### config.mk
export PLATFORM = asap7
export DESIGN_NAME = gon_xbus_mcast
export DESIGN_NICKNAME = d
export VERILOG_FILES = /design/src/rtl/gon_pkg.sv /design/src/rtl/gon_col_fifo.sv /design/src/rtl/gon_xbus_mcast.sv
export SDC_FILE = /design/constraint.sdc
export NUM_CORES = 2
export LEC_CHECK = 0
export BUFFER_PORTS_ARGS = -buffer_cell BUFx2_ASAP7_75t_R
export CAP_MARGIN = 0
export CORE_UTILIZATION = 25
export CORNER = BC
export CTS_CLUSTER_SIZE = 16
export DETAILED_ROUTE_END_ITERATION = 10
export GPL_ROUTABILITY_DRIVEN = 0
export PLACE_DENSITY_LB_ADDON = 0.2
export SYNTH_ARGS = -nofsm -noshare
export SYNTH_HDL_FRONTEND = slang
export SYNTH_SLANG_ARGS = --single-unit
### constraint.sdc
# times in ps, capacitances in fF
create_clock -name clk -period 410 [get_ports clk]
set_input_delay 0 -clock clk [delete_from_list [all_inputs] [get_ports clk]]
set_output_delay 0 -clock clk [all_outputs]
set_load 10 [all_outputs]
### src/rtl/gon_pkg.sv
// Shared types, default sizes and the column-tag match helper for the GON X-bus.
package gon_pkg;

    localparam int DATA_WIDTH    = 64;
    localparam int COL_TAG_WIDTH = 4;
    localparam int NUM_OF_COLS   = 14;

    typedef logic [COL_TAG_WIDTH-1:0] col_tag_t;

    // A column hits when its ID agrees with the tag on every bit the mask selects.
    function automatic logic tag_hit(input col_tag_t id, input col_tag_t tag, input col_tag_t mask);
        return ((id ^ tag) & mask) == {COL_TAG_WIDTH{1'b0}};
    endfunction

endpackage

### src/rtl/gon_col_fifo.sv
// Per-column FIFO with a registered head word and registered valid.
module gon_col_fifo #(
    parameter int DATA_WIDTH = 64,
    parameter int FIFO_DEPTH = 2
) (
    input  logic                  clk,
    input  logic                  reset,
    input  logic                  push,
    input  logic [DATA_WIDTH-1:0] push_data,
    output logic                  full,
    output logic                  valid,
    input  logic                  ready,
    output logic [DATA_WIDTH-1:0] data
);
    localparam int PTR_W = $clog2(FIFO_DEPTH);
    localparam int CNT_W = PTR_W + 1;
    localparam logic [CNT_W-1:0] DEPTH_C = CNT_W'(FIFO_DEPTH);

    logic [DATA_WIDTH-1:0] mem_r [FIFO_DEPTH];
    logic [PTR_W-1:0]      wr_ptr_r;
    logic [PTR_W-1:0]      rd_ptr_r;
    logic [PTR_W-1:0]      rd_ptr_nxt_s;
    logic [CNT_W-1:0]      count_r;
    logic [CNT_W-1:0]      count_left_s;
    logic [CNT_W-1:0]      count_nxt_s;
    logic                  push_s;
    logic                  pop_s;
    logic                  valid_r;
    logic [DATA_WIDTH-1:0] data_r;
    logic [DATA_WIDTH-1:0] head_nxt_s;

    assign full  = (count_r == DEPTH_C);
    assign valid = valid_r;
    assign data  = data_r;

    // Next occupancy and next head word; an empty-after-pop FIFO takes the pushed word straight into the head.
    always_comb begin
        push_s       = push && (count_r != DEPTH_C);
        pop_s        = valid_r && ready;
        rd_ptr_nxt_s = pop_s ? (rd_ptr_r + PTR_W'(1)) : rd_ptr_r;
        count_left_s = pop_s ? (count_r - CNT_W'(1)) : count_r;
        count_nxt_s  = push_s ? (count_left_s + CNT_W'(1)) : count_left_s;
        if (count_left_s == {CNT_W{1'b0}}) begin
            head_nxt_s = push_s ? push_data : data_r;
        end else begin
            head_nxt_s = mem_r[rd_ptr_nxt_s];
        end
    end

    // Storage array; contents need no reset because occupancy gates visibility.
    always_ff @(posedge clk) begin
        if (push_s) begin
            mem_r[wr_ptr_r] <= push_data;
        end
    end

    // Pointers, occupancy and the registered head.
    always_ff @(posedge clk) begin
        if (reset) begin
            wr_ptr_r <= {PTR_W{1'b0}};
            rd_ptr_r <= {PTR_W{1'b0}};
            count_r  <= {CNT_W{1'b0}};
            valid_r  <= 1'b0;
            data_r   <= {DATA_WIDTH{1'b0}};
        end else begin
            if (push_s) begin
                wr_ptr_r <= wr_ptr_r + PTR_W'(1);
            end
            rd_ptr_r <= rd_ptr_nxt_s;
            count_r  <= count_nxt_s;
            valid_r  <= (count_nxt_s != {CNT_W{1'b0}});
            data_r   <= head_nxt_s;
        end
    end

endmodule

### src/rtl/gon_xbus_mcast.sv
// Mask-based multicast X-bus: one source beat is copied into every column FIFO whose ID matches.
module gon_xbus_mcast #(
    parameter int DATA_WIDTH    = 64,
    parameter int COL_TAG_WIDTH = 4,
    parameter int NUM_OF_COLS   = 14,
    parameter int FIFO_DEPTH    = 2,
    parameter int MISS_CNT_W    = 16
) (
    input  logic                             clk,
    input  logic                             reset,
    input  logic                             in_valid,
    output logic                             in_ready,
    input  logic [COL_TAG_WIDTH-1:0]         in_tag,
    input  logic [COL_TAG_WIDTH-1:0]         in_mask,
    input  logic [DATA_WIDTH-1:0]            in_data,
    input  logic                             cfg_we,
    input  logic [$clog2(NUM_OF_COLS)-1:0]   cfg_col,
    input  logic [COL_TAG_WIDTH-1:0]         cfg_id,
    output logic [0:NUM_OF_COLS-1]           col_valid,
    input  logic [0:NUM_OF_COLS-1]           col_ready,
    output logic [DATA_WIDTH-1:0]            col_data [0:NUM_OF_COLS-1],
    output logic [MISS_CNT_W-1:0]            miss_cnt
);
    import gon_pkg::*;

    logic [COL_TAG_WIDTH-1:0] col_id_r [NUM_OF_COLS];
    logic [0:NUM_OF_COLS-1]   hit_s;
    logic [0:NUM_OF_COLS-1]   full_s;
    logic [0:NUM_OF_COLS-1]   push_s;
    logic                     in_ready_s;
    logic                     accept_s;
    logic                     miss_s;
    logic [MISS_CNT_W-1:0]    miss_cnt_r;

    assign in_ready = in_ready_s;
    assign miss_cnt = miss_cnt_r;

    // Hit vector and all-or-nothing admission: a beat waits while any hit column is full.
    always_comb begin
        in_ready_s = 1'b1;
        hit_s      = {NUM_OF_COLS{1'b0}};
        for (int i = 0; i < NUM_OF_COLS; i++) begin
            hit_s[i] = tag_hit(col_id_r[i], in_tag, in_mask);
            if (hit_s[i] && full_s[i]) begin
                in_ready_s = 1'b0;
            end else begin
                in_ready_s = in_ready_s;
            end
        end
        accept_s = in_valid && in_ready_s;
        push_s   = accept_s ? hit_s : {NUM_OF_COLS{1'b0}};
        miss_s   = accept_s && (hit_s == {NUM_OF_COLS{1'b0}});
    end

    // Column ID table; out-of-range writes match no index and are dropped.
    always_ff @(posedge clk) begin
        if (reset) begin
            for (int i = 0; i < NUM_OF_COLS; i++) begin
                col_id_r[i] <= COL_TAG_WIDTH'(i);
            end
        end else begin
            for (int i = 0; i < NUM_OF_COLS; i++) begin
                if (cfg_we && (int'(cfg_col) == i)) begin
                    col_id_r[i] <= cfg_id;
                end
            end
        end
    end

    // Saturating count of beats that reached no column.
    always_ff @(posedge clk) begin
        if (reset) begin
            miss_cnt_r <= {MISS_CNT_W{1'b0}};
        end else if (miss_s && (miss_cnt_r != {MISS_CNT_W{1'b1}})) begin
            miss_cnt_r <= miss_cnt_r + MISS_CNT_W'(1);
        end
    end

    for (genvar g = 0; g < NUM_OF_COLS; g++) begin : g_col
        gon_col_fifo #(
            .DATA_WIDTH (DATA_WIDTH),
            .FIFO_DEPTH (FIFO_DEPTH)
        ) u_fifo (
            .clk       (clk),
            .reset     (reset),
            .push      (push_s[g]),
            .push_data (in_data),
            .full      (full_s[g]),
            .valid     (col_valid[g]),
            .ready     (col_ready[g]),
            .data      (col_data[g])
        );
    end

endmodule

==> results.toml <==
[power_and_ir_drop]
leakage_nw = 1300
finalPower_mw = 66.9
pwr-share-seq_pct = 35.0
p_sw_mw = 26.5
internal_power_mw = 40.5
swShare_pct = 39.5
power_frac_clock_pct = 16.1
power_density_nw_per_um2 = 32600
comb_power_share_pct = 49.0
peakVddDrop_v = 0.0100

[synth]
synth.top_cells.by_count = "2,830 x DFFHQNx1, 2,268 x AO21x1, 2,113 x NOR2x1"
yosys.area.top_type_share_pct = 45.2
post-synth-top-area-cell = "DFFHQNx1"
synth_ff_type = "DFFHQNx1"
ys_warn_count = 2
ys_ff_latch = 2830
yosysUniqueCellTypes = 42
ys_top_cells_by_area = "DFFHQNx1 45%, AO21x1 11%, NOR2x1 10%"
yosysMostFrequentCell = "DFFHQNx1"
synth_cells = 13900
seq_area_frac_synth_pct = 45.2
synth.avg_cell_area_um2 = 0.131
synthesis.area_um2 = 1830
syn_nets = 14000
ys_async_sr_fraction_pct = 0

[detailed_routing]
num_vias = 130000
m4_length_mm = 3.51
wl_m2_mm = 27.8
firstDrtPassIters = 4
m3_length_mm = 30.7
drc = 0
drt_iter0_drc = 2424
ant_nets = 0
viasPerCell = 7.86
wl_mm = 63.5
post_drt_wl_per_cell_um = 3.84

[clock_tree]
cts_buffers = 200
path_clk_slew_ps = 12
h-tree-depth = 4
cts.path.max_buffers = 4
cts_root_buf = "BUFx24"
clock-sinks = 2830
insertion_delay_ps = 118
tritoncts = "done"

[global_route]
grt_use_m4_pct = 1.77
m3_usage_pct = 19.6
grt_pass1_vias = 112000
use_m2_pct = 23.0
grt_use_total_pct = 9.44
top_usage_layer = "M2"
grt_first_pass_wirelength_mm = 84.7
grt_max_degree = 64
gr-total-overflow = 0

[floorplan]
num_rows = 316
start_util_pct = 25.1
dieArea_um2 = 7650
die_h_um = 87.4
die_w_um = 87.4
core-area_um2 = 7280
io_pins = 1025

[status]
status = "complete, no violations"

[sta]
clock_skew_ps = 19.9
fin_ws_ps = 6.71
tightest_slew_ps = 243
timing.fmax_ghz = 2.48
setup_viol = 0
rsz0062_at_grt = "no"
setup-tns-final_ps = 0
finalCritPeriodShare_pct = 98.4
fin_crit_ps = 403
slew_violations = 0
slew_headroom_pct = 24.0
hold_viol_final = 0

[critical_path]
crit_family = "compound AO/OA/AOI/OAI gates"
path_buf_inv = 3
crit_required_ps = 513
end_kind = "register"
cp_cell_sequence = "XNOR2x2, AO22x2, AO221x1, OA33x2, AND5x2, BUFx3, BUFx6f, AND3x4, BUFx24, AND2x4, OA21x2"
cp-start-kind = "register"
crit_fanout = 24
crit_path_top_delay_cell = "DFFHQNx1"
cp.arrival_ps = 506
critPathMaxStageDelay_ps = 43
crit_type = "reg -> reg"

[job]
cap_violations = 0

[place]
place_hpwl_mm = 43.1
post-place-ws_ps = 30.1
dp.cells = 15400
port_buffers = 1024

[worst_hold_path]
hold_class = "in -> reg"

[cells_and_area]
final_cells = 16500
nets = 15500
drive_above_1_share_pct = 35.0
diodes = 0
area_delta_synth_final_pct = 12.6
[kinds of logic (layout without fill, tap and decap cells)]
| logic type | count (synthesis) | after routing | share of synthesized area, % |
|---|---|---|---|
| xor gates and xnor gates | 120 | 120 | 1.05 |
| buffers and inverters | 2277 | 3789 | 8.30 |
| and+or+nand+nor | 4275 | 4280 | 20.8 |
| AOI/OAI and AO/OA | 4402 | 4402 | 24.7 |
| DFF | 2830 | 2830 | 45.2 |
[sequential cells by signal (all words and copies together) (netlist names)]
register and count:
col_id_r 56, g_col.u_fifo.count_r 28, g_col.u_fifo.data 896, g_col.u_fifo.mem_r 1792, g_col.u_fifo.rd_ptr_r 14, g_col.u_fifo.valid 14, g_col.u_fifo.wr_ptr_r 14, miss_cnt 16
[through the flow]
step	cell area (um^2)	hold WS (ps)	util (%)
after floorplan	1830	11.1	-
after global placement	1890	29.7	25.9
after detailed placement	1890	29.7	25.9
after CTS	2050	0.194	28.1
after global routing	2050	18.7	28.2
final	2050	27.7	28.2
[cells in the final DEF (no fill, tap or decap), types with 19 or more instances in the layout]
cell	n
DFFHQNx1	2830
AO21x1	2262
NOR2x1	2113
BUFx2	1947
AND2x2	1241
INVx1	1000
OA21x2	938
NAND2x1	690
OAI22x1	558
BUFx3	455
AO32x1	310
BUFx24	202
AO21x2	174
BUFx6f	150
XNOR2x2	95
OA211x2	45
AND3x4	42
AND3x1	39
OR3x1	38
OAI21x1	37
AOI211x1	30
OR4x1	27
XOR2x2	25
AOI22x1	24
OR2x2	19
[cell type report]
type | count | area [um^2]
Clock buffer | 207 | 88.4
Clock inverter | 14 | 4.78
Fill cell | 32500 | 5230
Inverter | 1003 | 43.9
Multi-Input combinational cell | 8802 | 853
Sequential cell | 2830 | 825
Tap cell | 1109 | 32.3
Timing Repair Buffer | 2565 | 207
[layer usage]
metal  vias to the layer above  share of wire, %
M1                       48400                 -
M2                       75300                44
M6                           0            0.0016
M7                           -                 0
M5                           2               2.2
M3                        5122                48
M4                        1081               5.5
[final timing paths]
path                            slack, ps                        to  depth (start not counted)           start
worst max-delay path                    7  g_col[8].u_fifo.data[30]                         11  col_id_r[0][2]
worst min-delay path                   28  g_col[2].u_fifo.data[52]                          9     in_data[52]
worst max register to register          7  g_col[8].u_fifo.data[30]                         11  col_id_r[0][2]
worst min register to register         40               miss_cnt[7]                          1     miss_cnt[7]
[tightest hold or removal path: stages]
cell    delay (ps)
BUFx2           10
BUFx2           12
BUFx2           12
BUFx2           12
BUFx2           12
BUFx2           13
BUFx2           19
AO32x1          29
OA21x2          19
[power groups by stage]
stage          logic, mW  clock network [mW]  registers, mW
2_1_floorplan       27.3                   0           23.3
5_1_grt             34.1                11.2           23.7
4_1_cts             32.8                10.9           23.4
3_5_place_dp        32.3                   0           23.8
6_report            32.8                10.8           23.4
3_3_place_gp        32.3                   0           23.8
[repair_timing]
item | in CTS | in global routing
hold endpoints to repair | 2822 | 0
setup endpoints to repair | 0 | 87
resized for setup | 0 | 41
hold buffers | 919 | 0
setup buffers | 0 | 15
No activity file was read; power rests on OpenSTA's default activity.
